File: src/rtl/pipe_hazard_ctrl_if.sv
// rtl/pipe_hazard_ctrl_if.sv - pipeline hazard controller bus: stage status in, latch controls and counters out
interface pipe_hazard_ctrl_if #(
  parameter int CNT_W = 32
);
  logic             ihit;
  logic             dhit;
  logic             dREN_m;
  logic             dWEN_m;
  logic [1:0]       pcSrc_m;
  logic             halt_m;
  logic             dREN_x;
  logic [4:0]       rd_x;
  logic [4:0]       rs1_d;
  logic [4:0]       rs2_d;

  logic             pc_en;
  logic             ifid_en;
  logic             ifid_flush;
  logic             idex_en;
  logic             idex_flush;
  logic             exmem_en;
  logic             exmem_flush;
  logic             memwb_en;
  logic             memwb_flush;
  logic             halt;
  logic             mem_timeout;
  logic [CNT_W-1:0] stall_cnt;
  logic [CNT_W-1:0] flush_cnt;

  modport master (
    output ihit, dhit, dREN_m, dWEN_m, pcSrc_m, halt_m, dREN_x, rd_x, rs1_d, rs2_d,
    input  pc_en, ifid_en, ifid_flush, idex_en, idex_flush, exmem_en, exmem_flush,
           memwb_en, memwb_flush, halt, mem_timeout, stall_cnt, flush_cnt
  );

  modport slave (
    input  ihit, dhit, dREN_m, dWEN_m, pcSrc_m, halt_m, dREN_x, rd_x, rs1_d, rs2_d,
    output pc_en, ifid_en, ifid_flush, idex_en, idex_flush, exmem_en, exmem_flush,
           memwb_en, memwb_flush, halt, mem_timeout, stall_cnt, flush_cnt
  );
endinterface

File: src/rtl/pipe_hazard_ctrl.sv
// rtl/pipe_hazard_ctrl.sv - per-latch enable/flush sequencer with data-wait watchdog and perf counters
module pipe_hazard_ctrl #(
  parameter int DWAIT_MAX = 255,
  parameter int CNT_W     = 32
) (
  input logic              CLK,
  input logic              nRST,
  pipe_hazard_ctrl_if.slave hz
);
  localparam logic [1:0] RUN    = 2'd0;
  localparam logic [1:0] DWAIT  = 2'd1;
  localparam logic [1:0] HALTED = 2'd2;

  localparam int WCNT_W = $clog2(DWAIT_MAX + 2);
  localparam logic [WCNT_W-1:0] WAIT_SAT = WCNT_W'(DWAIT_MAX + 1);

  logic [1:0]        state, next_state;
  logic [WCNT_W-1:0] wcnt;
  logic              timeout_q;
  logic [CNT_W-1:0]  stall_q, flush_q;

  // latch vectors ordered {ifid, idex, exmem, memwb}
  logic       pc_en_c;
  logic [3:0] en_c, fl_c;
  logic       flush_evt;
  logic       memop, luse, mem_wait;

  assign memop    = hz.dREN_m | hz.dWEN_m;
  assign mem_wait = memop & ~hz.dhit;
  assign luse     = hz.dREN_x & (hz.rd_x != 5'd0) &
                    ((hz.rd_x == hz.rs1_d) | (hz.rd_x == hz.rs2_d));

  always_comb begin
    pc_en_c    = 1'b0;
    en_c       = 4'b0000;
    fl_c       = 4'b0000;
    flush_evt  = 1'b0;
    next_state = state;
    if (state != HALTED) begin
      next_state = RUN;
      if (hz.halt_m) begin
        en_c       = 4'b0001;
        fl_c       = 4'b1110;
        next_state = HALTED;
      end else if (mem_wait) begin
        fl_c       = 4'b0001;
        next_state = DWAIT;
      end else if (hz.pcSrc_m != 2'd0) begin
        pc_en_c   = 1'b1;
        en_c      = 4'b0001;
        fl_c      = 4'b1110;
        flush_evt = 1'b1;
      end else if (luse) begin
        en_c = 4'b0011;
        fl_c = 4'b0100;
      end else if (!hz.ihit) begin
        en_c = 4'b0111;
        fl_c = 4'b1000;
      end else begin
        pc_en_c = 1'b1;
        en_c    = 4'b1111;
      end
    end
  end

  always_ff @(posedge CLK or negedge nRST) begin
    if (!nRST) begin
      state     <= RUN;
      wcnt      <= '0;
      timeout_q <= 1'b0;
      stall_q   <= '0;
      flush_q   <= '0;
    end else begin
      state <= next_state;
      if (next_state == DWAIT) begin
        if (state != DWAIT)
          wcnt <= WCNT_W'(1);
        else if (wcnt != WAIT_SAT)
          wcnt <= wcnt + 1'b1;
      end else begin
        wcnt <= '0;
      end
      if (wcnt == WAIT_SAT)
        timeout_q <= 1'b1;
      if (!pc_en_c && state != HALTED)
        stall_q <= stall_q + 1'b1;
      if (flush_evt)
        flush_q <= flush_q + 1'b1;
    end
  end

  // gated by nRST so no enable can leak out while reset is held
  assign hz.pc_en       = nRST & pc_en_c;
  assign hz.ifid_en     = nRST & en_c[3];
  assign hz.ifid_flush  = nRST & fl_c[3];
  assign hz.idex_en     = nRST & en_c[2];
  assign hz.idex_flush  = nRST & fl_c[2];
  assign hz.exmem_en    = nRST & en_c[1];
  assign hz.exmem_flush = nRST & fl_c[1];
  assign hz.memwb_en    = nRST & en_c[0];
  assign hz.memwb_flush = nRST & fl_c[0];

  assign hz.halt        = (state == HALTED);
  assign hz.mem_timeout = timeout_q;
  assign hz.stall_cnt   = stall_q;
  assign hz.flush_cnt   = flush_q;
endmodule

File: src/flat_wrapper.sv
// flat-port wrapper written by rule: the top's interface ports become plain ports
module pipe_hazard_ctrl_flat 
#(
  parameter int DWAIT_MAX = 255,
  parameter int CNT_W     = 32
)
  (CLK, nRST, hz_ihit, hz_dhit, hz_dREN_m, hz_dWEN_m, hz_pcSrc_m, hz_halt_m, hz_dREN_x, hz_rd_x, hz_rs1_d, hz_rs2_d, hz_pc_en, hz_ifid_en, hz_ifid_flush, hz_idex_en, hz_idex_flush, hz_exmem_en, hz_exmem_flush, hz_memwb_en, hz_memwb_flush, hz_halt, hz_mem_timeout, hz_stall_cnt, hz_flush_cnt);
  pipe_hazard_ctrl_if #(.CNT_W(CNT_W)) hz_i ();
  input logic CLK;
  input logic nRST;
  input wire logic [$bits(hz_i.ihit)-1:0] hz_ihit;
  input wire logic [$bits(hz_i.dhit)-1:0] hz_dhit;
  input wire logic [$bits(hz_i.dREN_m)-1:0] hz_dREN_m;
  input wire logic [$bits(hz_i.dWEN_m)-1:0] hz_dWEN_m;
  input wire logic [$bits(hz_i.pcSrc_m)-1:0] hz_pcSrc_m;
  input wire logic [$bits(hz_i.halt_m)-1:0] hz_halt_m;
  input wire logic [$bits(hz_i.dREN_x)-1:0] hz_dREN_x;
  input wire logic [$bits(hz_i.rd_x)-1:0] hz_rd_x;
  input wire logic [$bits(hz_i.rs1_d)-1:0] hz_rs1_d;
  input wire logic [$bits(hz_i.rs2_d)-1:0] hz_rs2_d;
  output wire logic [$bits(hz_i.pc_en)-1:0] hz_pc_en;
  output wire logic [$bits(hz_i.ifid_en)-1:0] hz_ifid_en;
  output wire logic [$bits(hz_i.ifid_flush)-1:0] hz_ifid_flush;
  output wire logic [$bits(hz_i.idex_en)-1:0] hz_idex_en;
  output wire logic [$bits(hz_i.idex_flush)-1:0] hz_idex_flush;
  output wire logic [$bits(hz_i.exmem_en)-1:0] hz_exmem_en;
  output wire logic [$bits(hz_i.exmem_flush)-1:0] hz_exmem_flush;
  output wire logic [$bits(hz_i.memwb_en)-1:0] hz_memwb_en;
  output wire logic [$bits(hz_i.memwb_flush)-1:0] hz_memwb_flush;
  output wire logic [$bits(hz_i.halt)-1:0] hz_halt;
  output wire logic [$bits(hz_i.mem_timeout)-1:0] hz_mem_timeout;
  output wire logic [$bits(hz_i.stall_cnt)-1:0] hz_stall_cnt;
  output wire logic [$bits(hz_i.flush_cnt)-1:0] hz_flush_cnt;
  assign hz_i.ihit = hz_ihit;
  assign hz_i.dhit = hz_dhit;
  assign hz_i.dREN_m = hz_dREN_m;
  assign hz_i.dWEN_m = hz_dWEN_m;
  assign hz_i.pcSrc_m = hz_pcSrc_m;
  assign hz_i.halt_m = hz_halt_m;
  assign hz_i.dREN_x = hz_dREN_x;
  assign hz_i.rd_x = hz_rd_x;
  assign hz_i.rs1_d = hz_rs1_d;
  assign hz_i.rs2_d = hz_rs2_d;
  assign hz_pc_en = hz_i.pc_en;
  assign hz_ifid_en = hz_i.ifid_en;
  assign hz_ifid_flush = hz_i.ifid_flush;
  assign hz_idex_en = hz_i.idex_en;
  assign hz_idex_flush = hz_i.idex_flush;
  assign hz_exmem_en = hz_i.exmem_en;
  assign hz_exmem_flush = hz_i.exmem_flush;
  assign hz_memwb_en = hz_i.memwb_en;
  assign hz_memwb_flush = hz_i.memwb_flush;
  assign hz_halt = hz_i.halt;
  assign hz_mem_timeout = hz_i.mem_timeout;
  assign hz_stall_cnt = hz_i.stall_cnt;
  assign hz_flush_cnt = hz_i.flush_cnt;
  pipe_hazard_ctrl #(.DWAIT_MAX(DWAIT_MAX), .CNT_W(CNT_W)) u_core (.CLK(CLK), .nRST(nRST), .hz(hz_i));
endmodule
File: config.mk
export PLATFORM = asap7
export DESIGN_NAME = pipe_hazard_ctrl_flat
export DESIGN_NICKNAME = d
export VERILOG_FILES = /design/src/rtl/pipe_hazard_ctrl_if.sv /design/src/rtl/pipe_hazard_ctrl.sv /design/src/flat_wrapper.sv
export SDC_FILE = /design/constraint.sdc
export NUM_CORES = 1
export LEC_CHECK = 0
export BUFFER_PORTS_ARGS = -buffer_cell BUFx2_ASAP7_75t_R
export CORE_UTILIZATION = 55
export CORNER = TC
export CTS_BUF_LIST = BUFx16f_ASAP7_75t_R
export CTS_CLUSTER_SIZE = 25
export DETAILED_ROUTE_END_ITERATION = 7
export PLACE_DENSITY = 0.83
export SETUP_SLACK_MARGIN = 5.0
export SLEW_MARGIN = 5
export SYNTH_ARGS = -nofsm -noshare
export SYNTH_HDL_FRONTEND = slang
export SYNTH_SLANG_ARGS = --single-unit
File: constraint.sdc
# times in ps, capacitances in fF
create_clock -name CLK -period 475 [get_ports CLK]
set_input_delay 47.5 -clock CLK [delete_from_list [all_inputs] [get_ports CLK]]
set_output_delay 47.5 -clock CLK [all_outputs]
set_load 0.5 [all_outputs]
# --- Yosys cells after proc, flatten, opt, wreduce, memory -nomap -nowiden ---
# Index checks and enable logic that the tools add are counted.
word_totals:
  output_inout_bits: 75
  regBits: 76
  input_bits: 25
  elab_cells: 64
op_classes:
  muxes: 28
  n_reduce_logical: 4
  n_bitwise: 15
  n_eq_ne: 9
  n_addsub: 3
op_table:
  columns: ["cell", "n"]
  rows:
  - ["$add A32 B1 Y32 const B", 2]
  - ["$mux W4", 12]
  - ["$mux W9", 3]
  - ["$and A1 B1 Y1", 12]
  - ["$mux W1", 11]
  - ["$eq A5 B5 Y1", 2]
  - ["$add A9 B1 Y9 const B", 1]
  - ["$eq A9 B9 Y1 const B", 1]
  - ["$ne A9 B9 Y1 const B", 1]
  - ["$reduce_bool A5 Y1", 1]
  - ["$mux W2", 2]
  - ["$ne A3 B3 Y1 const B", 1]
  - ["$eq A2 B1 Y1 const B", 1]
  - ["$eq A2 B2 Y1 const B", 1]
  - ["$ne A2 B1 Y1 const B", 1]
  - ["$ne A2 B2 Y1 const B", 1]
  - ["$or A1 B1 Y1", 2]
  - ["$reduce_bool A2 Y1", 1]
  - ["$logic_and A1 B1 Y1", 1]
  - ["$logic_not A1 Y1", 1]
  - ["$not A1 Y1", 1]

# --- Longest topological paths before layout ---
# Gate-level depths: netlist of the first run.
depth:
  depth_word: 10
  depth_mapped: 7

# --- Worst setup path before layout of the first run ---
# OpenSTA, ideal clock, no wires.
synth_timing:
  kind: "flip-flop to flip-flop"
  start: "register u_core.flush_q[2] (netlist: u_core.hz.flush_cnt[2])"
  end: "register u_core.flush_q[27] (netlist: u_core.hz.flush_cnt[27])"
  setup_slack_ps: 106.0
  synth_period_minus_slack_ps: 369.0
  n_path_buf: 1
  required_time_ps: 450.8
  path_stages_with_launch: 8
  arrival_ps: 344.8
  path_cell_list: "DFFASRHQNx1 > OR4x1 > OR5x1 > OR4x2 > OR4x1 > BUFx6f > OR5x1 > XNOR2x1"
synth_via:
  elab_chain_len: 1
synth_rtl:
  columns: ["item", "line", "rtl"]
  rows:
  - ["start: declaration", "pipe_hazard_ctrl.sv:20", "logic [CNT_W-1:0] stall_q, flush_q;"]
  - ["start signal: assignment", "pipe_hazard_ctrl.sv:88", "flush_q <= flush_q + 1'b1;"]
  - ["$add A32 B1 Y32", "pipe_hazard_ctrl.sv:88", null]
# No other way between the ends.
# A chain may end at the register's enable or synchronous reset.

# --- Worst setup path after layout of the first run ---
layout_timing:
  start: "register u_core.flush_q[2] (netlist: u_core.hz.flush_cnt[2])"
  end: "register u_core.flush_q[31] (netlist: u_core.hz.flush_cnt[31])"
# Same word-level chain as after synthesis.

==> reports/summary.log, run 1 <==
[cells_and_area] share of post-route cells with drive strength above 1 36.8%
[global_routing] most utilized layer in the global route result M2
[timing] number of max-slew violations in the final report 0
[yosys] Synth Warn # 1
[cells_and_area] number of inserted diodes 0
[cts] post-CTS setup repair buffer count 0
[setup_path] number of cells on the worst reg-to-reg path 6
[cts] maximum number of buffers from clock root to sink 2
[placed_design] placed wire-length estimate 873 microns
[cts] hold_buf cts 0
[hold_path] hold crit path type in2async
[cts] register clock-pin slew on the reported worst setup and hold paths 11 ps
[yosys] per-instance average area after synthesis 0.153 sq um
[outcome] run status finished clean
[placed_design] pre-CTS WS 85.7 ps
[yosys] Post-Synthesis Cells 385
[cts] CTS resizes 0
[drt] DRT Wirelength 1.11 mm
[power] part of the power in combinational logic 15.4%
[drt] Pre-antenna DRT Iters 3
[global_routing] M4 track demand over resource 3.76%
[setup_path] type of destination of the critical path flop
[timing] setup repair after global routing missed its margin no
[setup_path] data arrival time of the critical path 416 ps
[global_routing] M3 track demand over resource in global routing 18.3%
[floorplanning] number of rows in the core area 38
[run] number of max-cap violations 0
[yosys] Distinct cells, synth 30
[global_routing] GRT M2 Usage 19.6%
[global_routing] overall track demand over capacity in global routing 9.21%
[global_routing] via count of the first global-routing pass 3923
[power] static leakage 55.1 nW
[timing] worst hold slack 21.6 ps
[cells_and_area] final non-filler cell area 74.5 sq um
[global_routing] global-route wire length before repair 1.82 mm
[drt] average wire per cell in the routed design 1.71 microns
[yosys] portion of the post-synthesis area used by sequential elements 49.0%
[floorplanning] effective utilization at floorplan 55.6%
[timing] Final Cycle Share 82.0%
[cts] clock tree root driver cell BUFx16f
[timing] maximum achievable frequency 2570 MHz
[placed_design] placement-stage cell area 71.2 sq um
[floorplanning] total I/O pin count 100
[timing] post-route setup slack 85.5 ps
[drt] via/cell ratio 6.24
[cts] number of buffers inserted during clock tree synthesis 9
[timing] aggregate negative setup slack 0 ps
[timing] final clock skew 3.32 ps
[floorplanning] overall die width 12.3 microns
[cts] CTS tree done
[timing] final number of setup-violating endpoints 0
[power] proportion of power drawn by flip-flops and latches 38.3%
[drt] Iter 0 DRT Violations 74
[global_routing] pin count of the biggest net entering global routing 53
[power] power density over the cells 6190 nW/um^2
[drt] Residual DRC 0
[floorplanning] die outline height 12.3 microns
[power] Clock Power Share 46.3%
[setup_path] cells along the critical path OR4x1 > OR5x1 > OR4x2 > OR4x1 > OR5x1 > XNOR2x1
[timing] final hold violations 0
[cells_and_area] number of standard cells in the final layout excluding fillers 647
[cells_and_area] multi-input logic area 26.3 sq um
[cts] Clock Sink Count 76
[setup_path] Startpoint Class flop
[power] switching power total 127 uW
[placed_design] instance count after placement with tap cells included 631
[cells_and_area] Reg area 28.8 sq um
[yosys] flops & latches, synth 76
[cts] number of levels the H-tree was split into 3
[global_routing] GRT overflow 0
[cells_and_area] final layout net count 591
[yosys] synthesized cell area 58.8 sq um
[power] sw frac 27.5%
[timing] Min Clock Period, post-route 389 ps
[cells_and_area] # fillers 561
[power] internal power 334 uW
[cells_and_area] utilization after layout 70.4%
[placed_design] count of input and output buffers 99
[timing] worst slew pin tran 154 ps
[setup_path] Setup CP Type reg2reg
[setup_path] delay of the slowest cell on the worst path 74 ps
[power] sum of internal, switching and leakage power 461 uW
[setup_path] data required time at the worst endpoint 501 ps
[drt] residual antenna-violating net count after detailed routing 0
[setup_path] Crit Path Max Fanout 9
[power] Max IR drop VDD 3400 uV
[placed_design] Placer Congestion 0.539
[cells_and_area] area grow syn2layout 26.7%
[drt] vias 4036
[floorplanning] die area 152 sq um
[cts] Clk Latency, worst-skew pair 47 ps
[timing] slew margin rel. 51.8%
[setup_path] cell type of the slowest stage on the worst timing path DFFASRHQNx1
[floorplanning] floorplan core area 106 sq um
==> per-layer routing <==
layer / up-vias / routed length [microns]
M1: 1536 / -
M2: 2171 / 375
M3: 269 / 545
M4: 60 / 130
M5: 0 / 53
M6: 0 / 0
M7: - / 0
==> cells in the mapped netlist <==
| cell type | number | share of area, % |
|---|---|---|
| NOR3x1 | 2 | 0.55 |
| AOI221x1 | 1 | 0.35 |
| AND2x2 | 18 | 2.7 |
| OAI21x1 | 7 | 1.4 |
| OR2x2 | 11 | 1.6 |
| OR4x1 | 25 | 4.3 |
| XOR2x2 | 11 | 3.0 |
| AND5x1 | 1 | 0.20 |
| DFFASRHQNx1 | 76 | 49 |
| XNOR2x1 | 5 | 1.5 |
| AO221x2 | 1 | 0.27 |
| OR3x2 | 1 | 0.17 |
| OR4x2 | 1 | 0.20 |
| NOR2x1 | 11 | 1.6 |
| XNOR2x2 | 45 | 12 |
| AND3x1 | 14 | 2.1 |
| OR3x1 | 30 | 4.5 |
| AOI211x1 | 1 | 0.30 |
| OA21x2 | 5 | 0.87 |
| BUFx2 | 4 | 0.50 |
| TIEHIx1 | 1 | 0.074 |
| AOI22x1 | 1 | 0.25 |
| OR5x1 | 12 | 2.4 |
| AO21x1 | 10 | 1.5 |
| INVx1 | 73 | 5.4 |
| NAND2x1 | 11 | 1.6 |
| OA211x2 | 1 | 0.20 |
| BUFx6f | 1 | 0.25 |
| AOI21x1 | 3 | 0.59 |
| AND4x1 | 2 | 0.35 |
==> path summary, 6_finish.rpt <==
| path | startpoint | to | slack, ps |
|---|---|---|---|
| setup / recovery | u_core.hz.flush_cnt[2] | u_core.hz.flush_cnt[31] | 86 |
| hold / removal | nRST | u_core.hz.stall_cnt[3] | 22 |
| setup reg to reg | u_core.hz.flush_cnt[2] | u_core.hz.flush_cnt[31] | 86 |
| hold reg to reg | u_core.hz.stall_cnt[18] | u_core.hz.stall_cnt[18] | 63 |
| max in group asynchronous | nRST | u_core.hz.stall_cnt[5] | 315 |
| min in group CLK | hz_halt_m | u_core.state[1] | 31 |
==> layout make-up <==
class	instances	area share [%]
well taps	76	2.97
multi-input cells	230	35.3
flip-flops and latches	76	38.7
clock buffers	9	3.87
repair buffers	100	9.80
tie cells	76	4.46
clock inverters	7	0.587
inverters	73	4.29
==> flip-flops by register name, indices dropped and copies added (netlist names) <==
register / flops
u_core.wcnt: 9
u_core.state: 2
u_core.hz.mem_timeout: 1
u_core.hz.flush_cnt: 32
u_core.hz.stall_cnt: 32
==> worst max-delay path, delay by kind of cell (launching register included) <==
family | cells | cell delay, ps
flops | 1 | 74
xor+xnor | 1 | 15
simple gates | 5 | 278
==> power groups by stage <==
stage / registers (mW) / clock network, mW / logic [mW]
after floorplan: 0.177 / 0 / 0.0439
after global placement: 0.179 / 0 / 0.0704
after detailed placement: 0.179 / 0 / 0.0716
after CTS: 0.176 / 0.215 / 0.0717
after global routing: 0.178 / 0.222 / 0.0753
final: 0.177 / 0.214 / 0.0711
==> kinds of logic after synthesis <==
| logic type | after synthesis | synth area share [%] |
|---|---|---|
| AOI/OAI and AO/OA | 30 | 5.70 |
| xor gates and xnor gates | 61 | 16.8 |
| buffers and inverters | 78 | 6.17 |
| DFF | 76 | 49.0 |
| other | 1 | 0.0744 |
| and+or+nand+nor | 139 | 22.3 |
==> cell usage in the layout (no fill, tap or decap), types with 12 or more instances in the layout <==
cell type / n
OR4x1: 25
INVx1: 73
DFFASRHQNx1: 76
AND2x2: 18
BUFx2: 99
TIEHIx1: 76
AND3x1: 14
XNOR2x2: 45
OR5x1: 12
OR3x1: 30
(Power assumes the default switching activity.)
==> run 2, diff against run 1 <==
==> constraint.sdc (replaced) <==
# times in ps, capacitances in fF
create_clock -name CLK -period 385 [get_ports CLK]
set_input_delay 38.5 -clock CLK [delete_from_list [all_inputs] [get_ports CLK]]
set_output_delay 38.5 -clock CLK [all_outputs]
set_load 0.5 [all_outputs]
==> reports/summary.log, run 2 (synthesis results as in run 1) <==
[power] Max IR drop VDD 3980 uV
[cells_and_area] share of post-route cells with drive strength above 1 36.9%
[cts] Clk Latency, worst-skew pair 47 ps
[floorplanning] total I/O pin count 100
[cts] hold_buf cts 0
[global_routing] global-route wire length before repair 1.88 mm
[setup_path] number of cells on the worst reg-to-reg path 6
[timing] worst hold slack 12.9 ps
[timing] slew margin rel. 60.5%
[cells_and_area] commonest non-fill, non-tap cell in the layout BUFx2
[cts] clock tree root driver cell BUFx16f
[timing] number of max-slew violations in the final report 0
[cells_and_area] # fillers 541
[drt] Iter 0 DRT Violations 86
[power] Clock Power Share 45.5%
[setup_path] data required time at the worst endpoint 410 ps
[setup_path] data arrival time of the critical path 388 ps
[cts] register clock-pin slew on the reported worst setup and hold paths 11 ps
[cts] CTS tree done
[cts] Clock Sink Count 76
[timing] final hold violations 0
[power] static leakage 55.7 nW
[drt] M2 routed wirelength after detailed routing 378 microns
[global_routing] via count of the first global-routing pass 4029
[cells_and_area] final layout net count 595
[floorplanning] effective utilization at floorplan 55.6%
[setup_path] Worst R2R Setup Slack 21 ps
[timing] Final Cycle Share 94.5%
[cells_and_area] Reg area 28.8 sq um
[floorplanning] die outline height 12.3 microns
[timing] final number of setup-violating endpoints 0
[global_routing] GRT overflow 0
[cts] number of buffers inserted during clock tree synthesis 9
[setup_path] r2r startpoint u_core.hz.flush_cnt[3]
[timing] Min Clock Period, post-route 364 ps
[global_routing] overall track demand over capacity in global routing 9.50%
[timing] final clock skew 3.97 ps
[timing] setup repair after global routing missed its margin no
[cts] maximum number of buffers from clock root to sink 2
[power] sw frac 27.2%
[power] power density over the cells 7570 nW/um^2
[setup_path] Reg-to-Reg End u_core.hz.flush_cnt[27]
[drt] DRT Wirelength 1.13 mm
[drt] vias 4081
[placed_design] count of input and output buffers 99
[power] proportion of power drawn by flip-flops and latches 38.4%
[timing] maximum achievable frequency 2750 MHz
[floorplanning] die area 152 sq um
[hold_path] hold crit path type in2async
[drt] average wire per cell in the routed design 1.74 microns
[cells_and_area] most used cells in the layout excluding fill and tap cells BUFx2, DFFASRHQNx1, TIEHIx1
[floorplanning] floorplan core area 106 sq um
[drt] Residual DRC 0
[setup_path] Setup CP Type reg2reg
[run] number of max-cap violations 0
[drt] Pre-antenna DRT Iters 3
[drt] residual antenna-violating net count after detailed routing 0
[cells_and_area] utilization after layout 70.7%
[cells_and_area] number of inserted diodes 0
[placed_design] Placer Congestion 0.555
[power] part of the power in combinational logic 16.1%
[power] switching power total 154 uW
[setup_path] type of destination of the critical path flop
[floorplanning] overall die width 12.3 microns
[outcome] run status finished clean
[floorplanning] number of rows in the core area 38
[cells_and_area] area grow syn2layout 27.2%
[drt] via/cell ratio 6.28
[timing] worst slew pin tran 126 ps
[power] internal power 412 uW
[setup_path] Crit Path Max Fanout 9
[drt] total M4 wirelength after detailed routing 134 microns
[setup_path] Startpoint Class flop
[timing] aggregate negative setup slack 0 ps
[cts] number of levels the H-tree was split into 3
[drt] routed wl M3 560 microns
[placed_design] placed wire-length estimate 894 microns
[cells_and_area] multi-input logic area 26.3 sq um
[global_routing] pin count of the biggest net entering global routing 34
==> run 2: what timing repair did <==
action                                 4_1_cts  5_1_grt
gates resized for setup                      0        1
setup buffers                                0        0
setup endpoints to repair                    0        1
endpoints found under the hold margin        0        0
==> run 2: layout make-up <==
cell class	instances	share of cell area, %
Inverter	73	4.27
Clock buffer	9	3.86
Sequential cell	76	38.5
Timing Repair Buffer	104	10.3
Tap cell	76	2.96
Tie cell	76	4.44
Clock inverter	6	0.429
Multi-Input combinational cell	230	35.2
==> run 2: worst max-delay path by stage <==
stage / startpoint / to / depth (start not counted)
final: u_core.hz.flush_cnt[3] / u_core.hz.flush_cnt[27] / 6
after CTS: u_core.hz.flush_cnt[3] / u_core.hz.flush_cnt[27] / 6
after floorplan: u_core.hz.flush_cnt[2] / u_core.hz.flush_cnt[27] / 7
after global routing: u_core.hz.flush_cnt[3] / u_core.hz.flush_cnt[27] / 6
after global placement: u_core.hz.flush_cnt[3] / u_core.hz.flush_cnt[31] / 6
after detailed placement: u_core.hz.flush_cnt[3] / u_core.hz.flush_cnt[27] / 6
==> run 2: power by group through the flow <==
| stage | Combinational (mW) | Sequential (mW) | Clock, mW |
|---|---|---|---|
| after floorplan | 0.0542 | 0.218 | 0 |
| after global placement | 0.0898 | 0.219 | 0 |
| after detailed placement | 0.0912 | 0.220 | 0 |
| after CTS | 0.0915 | 0.218 | 0.260 |
| after global routing | 0.0964 | 0.219 | 0.268 |
| final | 0.0910 | 0.218 | 0.258 |
==> run 2: stage by stage <==
step,cell area [sq um],std cells,setup slack (ps),power [mW]
2_1_floorplan,62.1,460,16.0,0.272
3_3_place_gp,71.6,635,21.6,0.309
3_5_place_dp,71.6,635,14.7,0.311
4_1_cts,74.8,650,15.6,0.569
5_1_grt,74.8,650,10.8,0.583
6_report,74.8,650,21.1,0.566
==> run 2: layer usage <==
layer	global-route usage [%]	vias to the layer above	share of wire, %
M1	-	1543	-
M2	19.8	2222	33
M3	19.0	258	49
M4	3.78	58	12
M5	4.38	0	5.1
M6	0	0	0
M7	0	-	0
==> run 2: worst max-delay path: stages, from the launching register on <==
cell	delay [ps]
DFFASRHQNx1	64
OR4x1	44
OR5x1	51
OR4x2	48
OR4x2	61
OR5x1	58
XNOR2x1	16
==> run 3, diff against run 2 <==
--- a/config.mk
+++ b/config.mk
@@ -11,6 +11,7 @@
 export CTS_BUF_LIST = BUFx16f_ASAP7_75t_R
 export CTS_CLUSTER_SIZE = 25
 export DETAILED_ROUTE_END_ITERATION = 7
+export MAX_ROUTING_LAYER = M5
 export PLACE_DENSITY = 0.83
 export SETUP_SLACK_MARGIN = 5.0
 export SLEW_MARGIN = 5
==> reports/summary.log, run 3 (synthesis results as in run 1) <==
[outcome] run status finished clean
[setup_path] data arrival time of the critical path 329 ps
[drt] routed wl M3 558 microns
[timing] worst slew pin tran 107 ps
[placed_design] count of input and output buffers 99
[drt] M2 routed wirelength after detailed routing 389 microns
[timing] aggregate negative setup slack 0 ps
[setup_path] data required time at the worst endpoint 347 ps
[setup_path] Startpoint Class flop
[setup_path] cells along the critical path INVx1 > AOI221x1 > OA21x2 > OA21x2 > AND2x2 > BUFx2
[timing] final number of setup-violating endpoints 0
[timing] Min Clock Period, post-route 368 ps
[drt] vias 4124
[setup_path] type of destination of the critical path output pin
[timing] final hold violations 0
[cells_and_area] number of standard cells in the final layout excluding fillers 651
[setup_path] most numerous cell on the critical path OA21x2
[global_routing] overall track demand over capacity in global routing 12.2%
[placed_design] placed wire-length estimate 881 microns
[placed_design] instance count after placement with tap cells included 635
[global_routing] global-route wire length before repair 1.84 mm
[hold_path] hold crit path type in2async
[setup_path] Crit path buffers/inverters 2
[power] static leakage 55.7 nW
[power] power density over the cells 7650 nW/um^2
[floorplanning] floorplan core area 106 sq um
[timing] maximum achievable frequency 2720 MHz
[cts] register clock-pin slew on the reported worst setup and hold paths 11 ps
[setup_path] Setup CP Type reg2out
[floorplanning] total I/O pin count 100
[cts] Clk Latency, worst-skew pair 48 ps
[floorplanning] effective utilization at floorplan 55.6%
[cells_and_area] final non-filler cell area 74.9 sq um
[drt] Pre-antenna DRT Iters 3
[setup_path] Crit Path Max Fanout 26
[setup_path] delay of the slowest cell on the worst path 68 ps
[floorplanning] number of rows in the core area 38
[cells_and_area] final layout net count 595
[cells_and_area] area grow syn2layout 27.3%
[global_routing] GRT overflow 0
[global_routing] via count of the first global-routing pass 3999
[placed_design] placement-stage cell area 71.5 sq um
[run] number of max-cap violations 0
[drt] average wire per cell in the routed design 1.73 microns
[timing] slew margin rel. 66.6%
[cells_and_area] most used cells in the layout excluding fill and tap cells BUFx2, DFFASRHQNx1, TIEHIx1
[drt] residual antenna-violating net count after detailed routing 0
[setup_path] Reg-to-Reg End u_core.hz.flush_cnt[31]
[placed_design] Placer Congestion 0.603
[floorplanning] die area 152 sq um
[setup_path] cell type of the slowest stage on the worst timing path DFFASRHQNx1
[cells_and_area] share of post-route cells with drive strength above 1 37.2%
[floorplanning] die outline height 12.3 microns
[timing] Final Cycle Share 95.5%
[drt] Residual DRC 0
[cts] maximum number of buffers from clock root to sink 2
[cts] clock tree root driver cell BUFx16f
[cts] hold_buf cts 0
[timing] setup repair after global routing missed its margin no
[cts] number of levels the H-tree was split into 3
[drt] total M4 wirelength after detailed routing 124 microns
[global_routing] pin count of the biggest net entering global routing 33
[setup_path] Top Family by Delay on Critical Path compound AO/OA/AOI/OAI gates
[cts] Clock Sink Count 76
[cts] post-CTS setup repair buffer count 0
[floorplanning] overall die width 12.3 microns
[cells_and_area] # fillers 542
[power] Max IR drop VDD 4590 uV
[cells_and_area] number of inserted diodes 0
[drt] Iter 0 DRT Violations 90
[setup_path] r2r startpoint u_core.hz.flush_cnt[3]
[timing] final clock skew 3.68 ps
[setup_path] number of cells on the worst reg-to-reg path 6
[cts] CTS resizes 0
[cells_and_area] commonest non-fill, non-tap cell in the layout BUFx2
[drt] DRT Wirelength 1.13 mm
[drt] via/cell ratio 6.33
[timing] number of max-slew violations in the final report 0
[cts] CTS tree done
[setup_path] Worst R2R Setup Slack 18 ps
[cts] number of buffers inserted during clock tree synthesis 9
run 3: report_power, final:
group / switching (mW) / internal (mW)
combinational: 0.0418 / 0.0485
sequential: 0.0171 / 0.200
clock: 0.100 / 0.165
total: 0.159 / 0.413
run 3: through the flow:
stage | util [%] | hold slack [ps] | power, mW | setup WS, ps
finish | 70.7 | 5.29 | 0.572 | 17.4
floorplan | - | 17.3 | 0.272 | 16.0
CTS | 70.7 | 4.73 | 0.573 | 19.1
detailed placement | 67.6 | 56.0 | 0.311 | 19.4
global route | 70.7 | 6.79 | 0.587 | 8.80
global placement | 67.6 | 56.0 | 0.309 | 24.5
run 3: metal layers:
layer	vias up	GRT usage, %	part of all wire, %
M1	1543	-	-
M2	2253	19.7	34
M3	271	18.7	49
M4	57	4.10	11
M5	0	3.45	5.0
M6	0	-	0
M7	-	-	0
run 3: worst max-delay path by stage:
stage	start	endpoint	slack (ps)	cells past startpoint
after floorplan	u_core.hz.flush_cnt[2]	u_core.hz.flush_cnt[27]	16	7
after detailed placement	u_core.hz.flush_cnt[3]	u_core.hz.flush_cnt[31]	19	6
after global routing	u_core.hz.flush_cnt[3]	u_core.hz.flush_cnt[31]	9	6
after CTS	u_core.hz.flush_cnt[3]	u_core.hz.flush_cnt[31]	19	6
after global placement	u_core.hz.flush_cnt[3]	u_core.hz.flush_cnt[27]	24	6
final	u_core.state[1]	hz_pc_en	17	6
run 3: area by class of cell:
class	instances	area (sq um)	share of cell area [%]
Timing Repair Buffer	104	7.65	10.2
Sequential cell	76	28.8	38.5
Inverter	73	3.19	4.27
Clock inverter	7	0.437	0.584
Tap cell	76	2.22	2.96
Clock buffer	9	2.89	3.86
Tie cell	76	3.32	4.44
Multi-Input combinational cell	230	26.3	35.2
